**config.mk**
```make
export PLATFORM = ihp-sg13g2
export DESIGN_NAME = spi_responder
export DESIGN_NICKNAME = d
export VERILOG_FILES = /design/src/rtl/spi_pkg.sv /design/src/rtl/spi_sync.sv /design/src/rtl/spi_responder.sv
export SDC_FILE = /design/constraint.sdc
export NUM_CORES = 1
export LEC_CHECK = 0
export ABC_AREA = 1
export BUFFER_PORTS_ARGS = -buffer_cell sg13g2_buf_2
export CAP_MARGIN = 20
export CORE_UTILIZATION = 50
export CTS_CLUSTER_DIAMETER = 30
export CTS_CLUSTER_SIZE = 6
export DETAILED_ROUTE_END_ITERATION = 6
export PLACE_DENSITY = 0.83
export SYNTH_ARGS = -nofsm -noshare
export SYNTH_HDL_FRONTEND = slang
export SYNTH_SLANG_ARGS = --single-unit
```
**constraint.sdc**
```tcl
create_clock -name CLK -period 1 [get_ports CLK]
set_input_delay 0.05 -clock CLK [delete_from_list [all_inputs] [get_ports CLK]]
set_output_delay 0.05 -clock CLK [all_outputs]
set_load 0.1 [all_outputs]
```
**src/rtl/spi_pkg.sv**
```systemverilog
// Shared constants for the SPI responder: fill byte, counter width,
// state encoding and the SPI_MODE3_EN mode selector values.
package spi_pkg;

    localparam logic [7:0] FILL_DEFAULT = 8'hFF;
    localparam int         BITCNT_W     = 3;

    localparam logic [0:0] ST_IDLE   = 1'b0;
    localparam logic [0:0] ST_ACTIVE = 1'b1;

    localparam logic MODE_0 = 1'b0;
    localparam logic MODE_3 = 1'b1;

endpackage

```
**src/rtl/spi_sync.sv**
```systemverilog
// Multi-flop synchroniser for one SPI pin with single-cycle
// rise/fall pulses taken against one extra delayed flop.
module spi_sync #(
    parameter int   STAGES  = 2,
    parameter logic RST_VAL = 1'b0
) (
    input  logic CLK,
    input  logic RST,
    input  logic i_d,
    output logic o_rise,
    output logic o_fall
);

    logic [STAGES-1:0] r_sync;
    logic              r_dly;
    logic              w_lvl;

    assign w_lvl = r_sync[STAGES-1];

    always_ff @(posedge CLK or posedge RST) begin
        if (RST) begin
            r_sync <= {STAGES{RST_VAL}};
            r_dly  <= RST_VAL;
        end else begin
            r_sync <= {r_sync[STAGES-2:0], i_d};
            r_dly  <= w_lvl;
        end
    end

    assign o_rise = w_lvl & ~r_dly;
    assign o_fall = ~w_lvl & r_dly;

endmodule

```
**src/rtl/spi_responder.sv**
```systemverilog
// SPI device-side responder, mode 0, MSB first, 8-bit frames.
// Define SPI_MODE3_EN to add the MODE3 input (CPOL=1/CPHA=1).
module spi_responder
    import spi_pkg::*;
#(
    parameter int         SYNC_STAGES = 2,
    parameter logic [7:0] FILL        = FILL_DEFAULT
) (
    input  logic       CLK,
    input  logic       RST,
    input  logic       SCK,
    input  logic       MOSI,
    input  logic       nSS,
`ifdef SPI_MODE3_EN
    input  logic       MODE3,
`endif
    output logic       MISO,
    output logic       MISO_OE,
    input  logic [7:0] TXDATA,
    input  logic       TXVALID,
    output logic       TXTAKEN,
    output logic [7:0] RXDATA,
    output logic       RXVALID,
    output logic       SELECTED
);

    logic                   w_sck_rise;
    logic                   w_sck_fall;
    logic                   w_nss_rise;
    logic                   w_nss_fall;
    logic                   w_mosi;
    logic                   w_active;
    logic                   w_skip;
    logic [SYNC_STAGES-1:0] r_mosi_sync;
    logic [0:0]             r_state;
    logic [BITCNT_W-1:0]    r_bitcnt;
    logic [7:0]             r_rx;
    logic [7:0]             r_tx;
    logic [7:0]             r_rxdata;
    logic                   r_rxvalid;
    logic                   r_txtaken;

    spi_sync #(
        .STAGES (SYNC_STAGES),
        .RST_VAL(1'b0)
    ) u_sck (
        .CLK   (CLK),
        .RST   (RST),
        .i_d   (SCK),
        .o_rise(w_sck_rise),
        .o_fall(w_sck_fall)
    );

    // Reset low so a select still held across RST yields no fall edge
    spi_sync #(
        .STAGES (SYNC_STAGES),
        .RST_VAL(1'b0)
    ) u_nss (
        .CLK   (CLK),
        .RST   (RST),
        .i_d   (nSS),
        .o_rise(w_nss_rise),
        .o_fall(w_nss_fall)
    );

    always_ff @(posedge CLK or posedge RST) begin
        if (RST) begin
            r_mosi_sync <= '0;
        end else begin
            r_mosi_sync <= {r_mosi_sync[SYNC_STAGES-2:0], MOSI};
        end
    end

    assign w_mosi   = r_mosi_sync[SYNC_STAGES-1];
    assign w_active = (r_state == ST_ACTIVE);

`ifdef SPI_MODE3_EN
    logic r_first;

    always_ff @(posedge CLK or posedge RST) begin
        if (RST) begin
            r_first <= 1'b0;
        end else if (!w_active) begin
            r_first <= w_nss_fall;
        end else if (w_sck_fall) begin
            r_first <= 1'b0;
        end
    end

    // CPOL=1 opens with a fall; the first byte is already loaded then
    assign w_skip = (MODE3 == MODE_3) & r_first;
`else
    assign w_skip = 1'b0;
`endif

    always_ff @(posedge CLK or posedge RST) begin
        if (RST) begin
            r_state   <= ST_IDLE;
            r_bitcnt  <= '0;
            r_rx      <= '0;
            r_tx      <= FILL;
            r_rxdata  <= '0;
            r_rxvalid <= 1'b0;
            r_txtaken <= 1'b0;
        end else begin
            r_rxvalid <= 1'b0;
            r_txtaken <= 1'b0;
            if (!w_active) begin
                if (w_nss_fall) begin
                    r_state   <= ST_ACTIVE;
                    r_bitcnt  <= '0;
                    r_tx      <= TXVALID ? TXDATA : FILL;
                    r_txtaken <= TXVALID;
                end
            end else if (w_nss_rise) begin
                r_state  <= ST_IDLE;
                r_bitcnt <= '0;
                r_rx     <= '0;
                r_tx     <= FILL;
            end else if (w_sck_rise) begin
                r_rx     <= {r_rx[6:0], w_mosi};
                r_bitcnt <= r_bitcnt + 1'b1;
                if (r_bitcnt == '1) begin
                    r_rxdata  <= {r_rx[6:0], w_mosi};
                    r_rxvalid <= 1'b1;
                end
            end else if (w_sck_fall && !w_skip) begin
                if (r_bitcnt == '0) begin
                    r_tx      <= TXVALID ? TXDATA : FILL;
                    r_txtaken <= TXVALID;
                end else begin
                    r_tx <= {r_tx[6:0], 1'b1};
                end
            end
        end
    end

    assign MISO     = w_active ? r_tx[7] : 1'b1;
    assign MISO_OE  = w_active;
    assign SELECTED = w_active;
    assign TXTAKEN  = r_txtaken;
    assign RXDATA   = r_rxdata;
    assign RXVALID  = r_rxvalid;

endmodule

```
==> results.md, run 1 <==
* Placed Area at ~3200 um^2
* Reg2Reg Launch Point: r_bitcnt[0]
* GPL Wtd Cong at ~0.47
* Top FF cell, synth: dfrbpq_1
* Io pins at 27
* WP data arrival at just over 1 ns
* Post-synthesis compound-gate area fraction at 0.0936
* Combinational power share at 0.153
* CP required at between 1 and 1.5 ns
* Clock-pin slew on the worst setup and hold paths at about 0.040 ns
* Site Rows at 19
* Post-synthesis cell area at between 2000 and 3000 um^2
* Layout net count at approximately 240
* Simple logic cell fraction of the synthesized area at 0.207
* Top cells by count, synth: dfrbpq_1, inv_1, nand2_1
* Final antenna-violating net count at 0
* Sw frac at 0.220
* CP Class: flip-flop to flip-flop
* Die Y at around 110 um
* Port bufs at 26
* Die Width at approximately 110 um
* Pwr dens at a little over 1000 nW/um^2
* Pleak at 142 nW
* Setup crit start kind: flip-flop
* Synth-to-layout area growth at 19.9%
* Crit end category: flip-flop
* Yosys Warn Count at 1
* Fmax at between 1000 and 1500 MHz
* Flop-to-flop setup slack at 0.07 ns
* Synth area leader: dfrbpq_1
* Shortest period the worst path allows at between 0.9 and 1 ns
* Fin crit share at 0.932
* Largest net degree at the start of global routing at 9
* Run status: finished clean
* #FFs+latches synth at 37
* Distinct cells, synth at 16
* Initial Utilization at 0.534
* Sink Count at 37
* DR vias at between 1000 and 1500
* Top-count cell post-synth: dfrbpq_1
* Worst r2r path cells at 5
* Clock Latency Late Sink at roughly 0.21 ns
* Mux cell area share after synthesis at 0
* Worst hold slack at 0.0353 ns
* Setup TNS Final at 0 ns
* Critical Path Source: r_bitcnt[0]
* Mean routed wirelength per cell at ~19 um
* GRT Residual Overflow at 0
* Top cells by area, synth: dfrbpq_1, nand2_1, inv_1
* Initial antenna violation count at 0
* R2r endpoint: r_tx[2]
* Global-route wire length before repair at between 7 and 8 mm
* Setup skew after layout at 0.00402 ns
* CTS root buffer: buf_4
* RSZ-0062 raised after global routing: false
* DIE AREA at about 12000 um^2
* Fin util at 0.640
* Cell Int Power at roughly 2.8 mW
* Largest family of logic cells by synthesized area: simple AND/OR/NAND/NOR gates
* Design Power at between 3 and 4 mW
* Synthesized Nets at 191
* # setup viols final at 0
* DR DRC count at 0
* Setup slack at placement at roughly 0.014 ns
* Hold Fails Final Rpt at 0
* Ratio of cells with drive above 1 in the final layout at 0.249
* Hold WC Path Type: primary input to flip-flop
* CP Max Fanout at 7
* H-tree levels at 3
* XOR/XNOR Fraction of Synth Area at 0
* Final instance area at roughly 3500 um^2
* Total CTS buffers at 9
* Max Cap Viol at 0
* Core ar. at between 5000 and 6000 um^2
* GRT Overall Usage at 0.0538
* Critical Path End: r_tx[2]
* Drt via density at ~5.4
* Fin cells at about 230
* Tapcells at 0
* Number of DRC markers in iteration 0 at between 50 and 60
* Relative slew slack at 0.902
* Number of global-route vias before repair at roughly 1300
* Pins over their fanout limit at 0
* Clk pwr share at 0.199
* Total Wirelength at between 4 and 5 mm
* CTS tree: done
* Detail Placement HPWL at 3.30 mm
* Antenna cells at 0
* Clock buffer depth at 2
* Area share of the leading cell type in the synthesized netlist at 0.624
* Post-synthesis sequential area ratio at 0.624
* Post-Synthesis Cells at about 180
* Inst Count DP at 212
* Final worst setup slack at between 0.06 and 0.07 ns
* Seq pwr share at 0.647
* Pre-antenna DRT Iters at 4
* Peak supply drop at roughly 0.0077 V
* Switching pwr at 788 uW
* Fin. max-slew vios at 0
* Least-Margin Pin Slew at ~0.25 ns
* Mean Syn Cell Area at 16.4 um^2
## critical path, cell delays in order, from the launching register on
cell and delay [ns]:
dfrbpq_1 0.23, nor2_1 0.11, nand3_1 0.16, nand2_2 0.11, nand3_1 0.12, a21oi_1 0.08
## timing repair
action / 4_1_cts / 5_1_grt
hold buffers: 3 / 0
setup buffers: 2 / 0
endpoints found under the setup margin: 1 / 20
endpoints found under the hold margin: 3 / 0
gates resized for setup: 0 / 9
## layer usage
layer	global-route usage	up-vias	routed length (um)
Metal5	0	-	0
Metal4	0	0	24
Metal3	0.0801	12	1850
Metal2	0.143	558	2510
Metal1	-	691	-
## cells in the final DEF, fill, tap and decap left out, drive strengths merged
| cell type | n |
|---|---|
| buf | 53 |
| a21oi | 13 |
| o21ai | 17 |
| nor2 | 22 |
| dfrbpq | 37 |
| dlygate4sd3 | 3 |
| nand3 | 10 |
| nand3b | 2 |
| nor3 | 9 |
| inv | 37 |
| nand2 | 29 |
| nor2b | 1 |
## power by group through the flow
stage,registers [mW],clock network (mW),logic (mW)
after floorplan,2.40,0,0.326
after global placement,2.33,0,0.516
after detailed placement,2.34,0,0.518
after CTS,2.32,0.728,0.538
after global routing,2.34,0.799,0.609
final,2.32,0.715,0.550
## logic make-up (layout without fill, tap and decap cells)
| kind of cell | after synthesis | count (layout) |
|---|---|---|
| DFF | 37 | 37 |
| buffers and inverters | 37 | 93 |
| AOI/OAI and AO/OA | 30 | 30 |
| and+or+nand+nor | 73 | 73 |
## area by class of cell
type                            count  area (um^2)
Fill cell                         270         1960
Sequential cell                    37         1820
Multi-Input combinational cell    103          893
Timing Repair Buffer               43          403
Inverter                           34          194
Clock buffer                       13          160
Clock inverter                      3         16.3
## sequential cells by signal, summed over array words and instances (netlist names)
name and cells:
u_sck.r_dly 1, TXTAKEN 1, MISO_OE 1, u_sck.r_sync 2, u_nss.r_dly 1, RXDATA 8, r_rx 7, r_bitcnt 3
r_tx 8, u_nss.r_sync 2, RXVALID 1, r_mosi_sync 2
## worst min path at each step
stage          startpoint         endpoint  slack, ns  cells after the start
2_1_floorplan        MOSI   r_mosi_sync[0]       0.08                      0
3_3_place_gp         MOSI   r_mosi_sync[0]       0.14                      1
3_5_place_dp          nSS  u_nss.r_sync[0]       0.14                      1
4_1_cts         TXDATA[0]          r_tx[0]       0.02                      4
5_1_grt         TXDATA[6]          r_tx[6]       0.02                      4
6_report        TXDATA[0]          r_tx[0]       0.04                      4
Note: power is estimated with default switching activity, not from simulation.
==> inputs of run 2 (changes only) <==
SYNTH_HIERARCHICAL = 1   (was default)
==> run 2 against run 1 <==
Effect of this change:
- die area increased by 0.56%
- global-route usage grew 0.33 points
- final area rose by 1.4%
- synthesized cell count is the same
- hold slack lost 0.022 ns
==> results.md, run 2 <==
* Run status: finished clean
* CP max stage delay at 0.20 ns (-0.03 ns)
* GRT Overall Usage at 0.0571 (+0.00325)
* Relative slew slack at 0.914 (+0.0118)
* CTS root buffer: buf_4
* Leading cell types in the layout, fill and taps excluded: dfrbpq_1, nand2_1, inv_1, buf_2, o21ai_1
* Commonest non-fill, non-tap cell in the layout: dfrbpq_1
* Pre-antenna DRT Iters at 4 (unchanged)
* Top FF cell, synth: dfrbpq_1
* CP dominant cell by count: nor2_2
* Clk pwr share at 0.208 (+0.009)
* Fillcell total at 284 (+5.2%)
* Synthesized Nets at 191 (unchanged)
* Cell Int Power at 2.80 mW (+0.12%)
* Mux cell area share after synthesis at 0 (unchanged)
* Crit end category: flip-flop
* Distinct cells, synth at 18 (+2)
* Layout net count at 247 (+2.1%)
* Setup skew after layout at 0.00535 ns (+0.00133 ns)
* Detail Placement HPWL at 3.31 mm (+0.34%)
* DIE AREA at 12400 um^2 (+0.56%)
* CP Cell Sequence: nor2_2, nor2_2, inv_2, nor2_2, nand2b_2, buf_2, o21ai_1
* Critical Path Source: u_nss/r_dly
* Setup TNS Final at 0 ns (unchanged)
* R2r endpoint: RXDATA[7]
* Combinational power share at 0.142 (-0.011)
* Top cells by count, synth: dfrbpq_1, nand2_1, inv_1
* Largest net degree at the start of global routing at 9 (unchanged)
* Antenna cells at 0 (unchanged)
* Setup crit start kind: flip-flop
* Pwr dens at 994 nW/um^2 (-3.4%)
* CP required at 1.09 ns (about the same)
* Tapcells at 0 (unchanged)
* Initial Utilization at 0.538 (+0.00433)
* Synth-to-layout area growth at 20.6%
* Site Rows at 19 (unchanged)
* Pleak at 139 nW (-2.5%)
* Yosys Warn Count at 5 (+4)
* Number of global-route vias before repair at 1285 (+2.4%)
* Fin util at 0.649 (+0.00899)
* Synth area leader: dfrbpq_1
* Clock-pin slew on the worst setup and hold paths at 0.04 ns (about the same)
* Mean routed wirelength per cell at 19.0 um (+1.3%)
* XOR/XNOR Fraction of Synth Area at 0 (unchanged)
* Clock Latency Late Sink at 0.22 ns (about the same)
* Final antenna-violating net count at 0 (unchanged)
* RSZ-0062 raised after global routing: true
* Area share of the leading cell type in the synthesized netlist at 0.619 (-0.00500)
* Global-route wire length before repair at 7.64 mm (+5.5%)
* Die Y at 112 um (+0.28%)
* Port bufs at 26 (unchanged)
* # setup viols final at 0 (unchanged)
* Fin crit share at 0.946 (+0.0142)
* Die Width at 112 um (+0.28%)
* Reg2Reg Launch Point: u_nss/r_dly
* Total Wirelength at 4.53 mm (+3.4%)
* Ratio of cells with drive above 1 in the final layout at 0.244 (-0.00523)
* CP Max Fanout at 6 (-1)
* DR DRC count at 0 (unchanged)
* CTS tree: done
* Hold WC Path Type: primary input to flip-flop
* Hold Fails Final Rpt at 0 (unchanged)
* Critical Path End: RXDATA[7]
* #FFs+latches synth at 37 (unchanged)
* Shortest period the worst path allows at 0.946 ns (+0.0142 ns)
* Switching pwr at 709 uW (-9.9%)
* Seq pwr share at 0.650 (+0.003)
* Pins over their fanout limit at 0 (unchanged)
* Drt via density at 5.29 (-2.2%)
* WP data arrival at 1.04 ns (about the same)
* DR vias at 1260 (-0.079%)
* GRT Residual Overflow at 0 (unchanged)
* Number of DRC markers in iteration 0 at 62 (+6.9%)
* Simple logic cell fraction of the synthesized area at 0.199 (-0.00785)
* Post-synthesis sequential area ratio at 0.619 (-0.00500)
* Slowest library cell on the worst path: dfrbpq_1
* Io pins at 27 (unchanged)
* Post-synthesis cell area at 2930 um^2 (+0.81%)
* Worst r2r path cells at 7 (+2)
* Fin. max-slew vios at 0 (unchanged)
* H-tree levels at 3 (unchanged)
* Mean Syn Cell Area at 16.6 um^2 (+0.81%)
* GPL Wtd Cong at 0.507 (+8.5%)
* Total CTS buffers at 9 (unchanged)
* Largest family of logic cells by synthesized area: simple AND/OR/NAND/NOR gates
* Top-count cell post-synth: dfrbpq_1
* Max Cap Viol at 0 (unchanged)
* Core ar. at 5450 um^2 (unchanged)
* Sw frac at 0.202 (-0.0176)
* Fmax at 1060 MHz (-1.5%)
* Worst hold slack at 0.0136 ns (-0.0217 ns)
* Top cells by area, synth: dfrbpq_1, nand2_1, o21ai_1
* Clock buffer depth at 2 (unchanged)
* Sink Count at 37 (unchanged)
* CP Class: flip-flop to flip-flop
* Initial antenna violation count at 0 (unchanged)
* Flop-to-flop setup slack at 0.05 ns (about the same)
* Post-synthesis compound-gate area fraction at 0.0941 (+0.000461)
* Peak supply drop at 0.00445 V (-42%)
* Least-Margin Pin Slew at 0.216 ns (-0.0296 ns)
* Post-Synthesis Cells at 177 (unchanged)
-- run 2: cell types whose count changed in the layout (fill, tap and decap cells not counted), sizes merged --
cell / change
nand2b: +2
inv: -1
nand3b: -1
nor2b: +6
and3: +1
nand2: +2
buf: +8
nor2: -1
a22oi: +2
nand3: -2
nor3: -9
o21ai: +4
a21oi: -6
-- run 2: kinds of logic (layout without fill, tap and decap cells) --
group / after synthesis / after routing
buffers and inverters: 39 / 100
and+or+nand+nor: 71 / 71
DFF: 37 / 37
AOI/OAI and AO/OA: 30 / 30
-- run 2: timing repair --
item	CTS	global route
setup buffers	0	6
setup endpoints to repair	0	22
endpoints found under the hold margin	3	0
resized for setup	0	4
hold buffers	3	0
-- run 2: metrics by stage --
step	power, mW	worst slack, ns	instances	instance area (um^2)
final	3.51	0.0541	238	3530
after global routing	3.68	-0.0470	238	3530
after CTS	3.52	0.0380	232	3480
after detailed placement	2.78	0.0538	213	3250
after global placement	2.77	0.0957	213	3250
after floorplan	2.66	-0.132	177	2930
-- run 2: metal layers --
metal / track usage / wire length [um]
Metal5: 0 / 0
Metal4: 0 / 101
Metal3: 0.0856 / 2040
Metal2: 0.151 / 2390
-- run 2: area by class of cell --
cell class                      instances  area, um^2  share of cell area
Sequential cell                        37        1820               0.514
Clock inverter                          3        16.3             0.00462
Inverter                               33         191              0.0539
Timing Repair Buffer                   51         490               0.139
Clock buffer                           13         160              0.0452
Multi-Input combinational cell        101         860               0.243
-- run 2: how the worst min path moves through the flow --
stage                      endpoint  slack, ns  startpoint  depth (start not counted)
CTS                         r_tx[7]      0.007     TXVALID                          3
finish                      r_tx[7]       0.01     TXVALID                          3
detailed placement   r_mosi_sync[0]       0.14        MOSI                          1
floorplan            r_mosi_sync[0]       0.08        MOSI                          0
global placement    u_nss/r_sync[0]       0.14         nSS                          1
global route                r_tx[0]      0.003   TXDATA[0]                          3
-- run 2: worst max-delay path: cells and delay by family (launching register included) --
kind	cells	cell delay (ns)
buf+inv	2	0.19
simple gates	4	0.34
flops	1	0.20
compound gates	1	0.09
-- run 2: power groups by stage --
stage	clock [mW]	combinational, mW	sequential (mW)
global route	0.822	0.560	2.29
global placement	0	0.465	2.30
finish	0.730	0.498	2.28
detailed placement	0	0.479	2.31
floorplan	0	0.329	2.33
CTS	0.749	0.487	2.28
==> inputs of run 3 (changes only) <==
BUFFER_PORTS_ARGS = -buffer_cell sg13g2_buf_4   (was -buffer_cell sg13g2_buf_2)
==> run 3 against run 2 <==
Effect of this change:
- sequential cell count is the same
- die area is the same
- via count shrank 2.4%
- non-clock buffer count shrank 4
- global-route usage shrank 0.33 points
- register-to-register slack is essentially flat
- setup slack gained 0.011 ns
- routed wire length shrank 5.5%
- critical path type unchanged
- largest power group unchanged
- highest routed layer unchanged
==> results.md, run 3 (synthesis gave the netlist of run 2 again) <==
* Run status: finished clean
* Fmax at 1070 MHz (+1.1%)
* CTS root buffer: buf_4
* Initial Utilization at 0.538 (unchanged)
* Relative slew slack at 0.912 (-0.00211)
* Critical Path End: r_tx[0]
* Die Y at 112 um (unchanged)
* GRT Overall Usage at 0.0538 (-0.00325)
* Sink Count at 37 (unchanged)
* Drt via density at 5.26 (-0.71%)
* Clock-pin slew on the worst setup and hold paths at 0.04 ns (about the same)
* Reg2Reg Launch Point: u_sck/r_sync[1]
* Fin cells at 234 (-1.7%)
* # setup viols final at 0 (unchanged)
* Synth-to-layout area growth at 24.8%
* Detail Placement HPWL at 3.26 mm (-1.6%)
* Total CTS buffers at 9 (unchanged)
* Worst r2r path cells at 9 (+2)
* CP Class: flip-flop to flip-flop
* Commonest non-fill, non-tap cell in the layout: buf_4
* DR vias at 1230 (-2.4%)
* Fin. max-slew vios at 0 (unchanged)
* Flop-to-flop setup slack at 0.06 ns (about the same)
* Crit end category: flip-flop
* Core ar. at 5450 um^2 (unchanged)
* Port bufs at 26 (unchanged)
* WP data arrival at 1.03 ns (about the same)
* Design Power at 3.53 mW (+0.44%)
* Ratio of cells with drive above 1 in the final layout at 0.252 (+0.00844)
* RSZ-0062 raised after global routing: true
* Critical Path Source: u_sck/r_sync[1]
* Setup TNS Final at 0 ns (unchanged)
* Io pins at 27 (unchanged)
* H-tree levels at 3 (unchanged)
* DIE AREA at 12400 um^2 (unchanged)
* Global-route wire length before repair at 7.43 mm (-2.7%)
* Die Width at 112 um (unchanged)
* Number of DRC markers in iteration 0 at 50 (-19%)
* Hold Fails Final Rpt at 0 (unchanged)
* Hold WC Path Type: primary input to flip-flop
* Setup skew after layout at 0.00540 ns (+0.0000576 ns)
* R2r endpoint: r_tx[0]
* Fin crit share at 0.935 (-0.0107)
* Setup crit start kind: flip-flop
* Pwr dens at 965 nW/um^2 (-3.0%)
* Final antenna-violating net count at 0 (unchanged)
* Pre-antenna DRT Iters at 4 (unchanged)
* Clock buffer depth at 2 (unchanged)
* Leading cell types in the layout, fill and taps excluded: buf_4, dfrbpq_1, inv_1, nand2_1, o21ai_1
* Layout net count at 243 (-1.6%)
* Largest net degree at the start of global routing at 9 (unchanged)
* CTS tree: done
* DR DRC count at 0 (unchanged)
* Total Wirelength at 4.28 mm (-5.5%)
* Peak supply drop at 0.0136 V (+210%)
* Site Rows at 19 (unchanged)
* Worst hold slack at 0.0154 ns (+0.00178 ns)
* Mean routed wirelength per cell at 18.3 um (-3.9%)
* GRT Residual Overflow at 0 (unchanged)
* Inst Count DP at 212 (-0.47%)
* Antenna cells at 0 (unchanged)
* Pleak at 133 nW (-4.3%)
* Pins over their fanout limit at 0 (unchanged)
* GPL Wtd Cong at 0.505 (-0.47%)
* Tapcells at 0 (unchanged)
* Least-Margin Pin Slew at 0.221 ns (+0.00530 ns)
* CP Max Fanout at 8 (+2)
* Max Cap Viol at 0 (unchanged)
* Initial antenna violation count at 0 (unchanged)
* CP required at 1.10 ns (about the same)
* Shortest period the worst path allows at 0.935 ns (-0.0107 ns)
* Number of global-route vias before repair at 1296 (+0.86%)
* Clock Latency Late Sink at 0.22 ns (about the same)
run 3: metal layers:
layer	GRT usage	wire (um)
Metal2	0.125	2210
Metal3	0.0934	2040
Metal4	0	30
Metal5	0	0
run 3: final cells by class:
class	count	area, um^2
Timing Repair Buffer	47	611
Multi-Input combinational cell	101	864
Inverter	33	191
Clock buffer	13	160
Sequential cell	37	1820
Clock inverter	3	16.3
Fill cell	277	1790
run 3: metrics by stage:
step | worst slack (ns) | utilization | cell area (um^2)
4_1_cts | 0.0399 | 0.665 | 3620
6_report | 0.0648 | 0.672 | 3660
5_1_grt | -0.0219 | 0.672 | 3660
2_1_floorplan | -0.132 | - | 2930
3_5_place_dp | 0.0561 | 0.624 | 3400
3_3_place_gp | 0.0777 | 0.624 | 3400
run 3: worst min-delay path by stage:
stage          slack [ns]  depth (start not counted)              end  startpoint
2_1_floorplan        0.08                          0   r_mosi_sync[0]        MOSI
3_3_place_gp         0.14                          1  u_nss/r_sync[0]         nSS
3_5_place_dp         0.14                          1  u_sck/r_sync[0]         SCK
5_1_grt              0.02                          3          r_tx[0]   TXDATA[0]
6_report             0.02                          3          r_tx[7]     TXVALID
4_1_cts              0.01                          3          r_tx[6]     TXVALID
run 3: timing repair:
action                                  4_1_cts  5_1_grt
hold buffers                                  3        0
setup buffers                                 0        3
hold endpoints to repair                      3        0
endpoints found under the setup margin        0       22
gates resized for setup                       0        5
run 3: critical path, cell delays in order, from the launching register on:
cell and delay (ns):
dfrbpq_2 0.20, inv_2 0.03, nor2_2 0.03, inv_1 0.06, nand2_2 0.05, buf_1 0.08, a22oi_1 0.09, buf_4 0.13
nand2b_1 0.06, o21ai_1 0.08
run 3: power by group:
group          switching, mW  internal (mW)
Combinational          0.300          0.218
Clock                  0.337          0.383
Sequential            0.0632           2.23
Total                  0.700           2.83
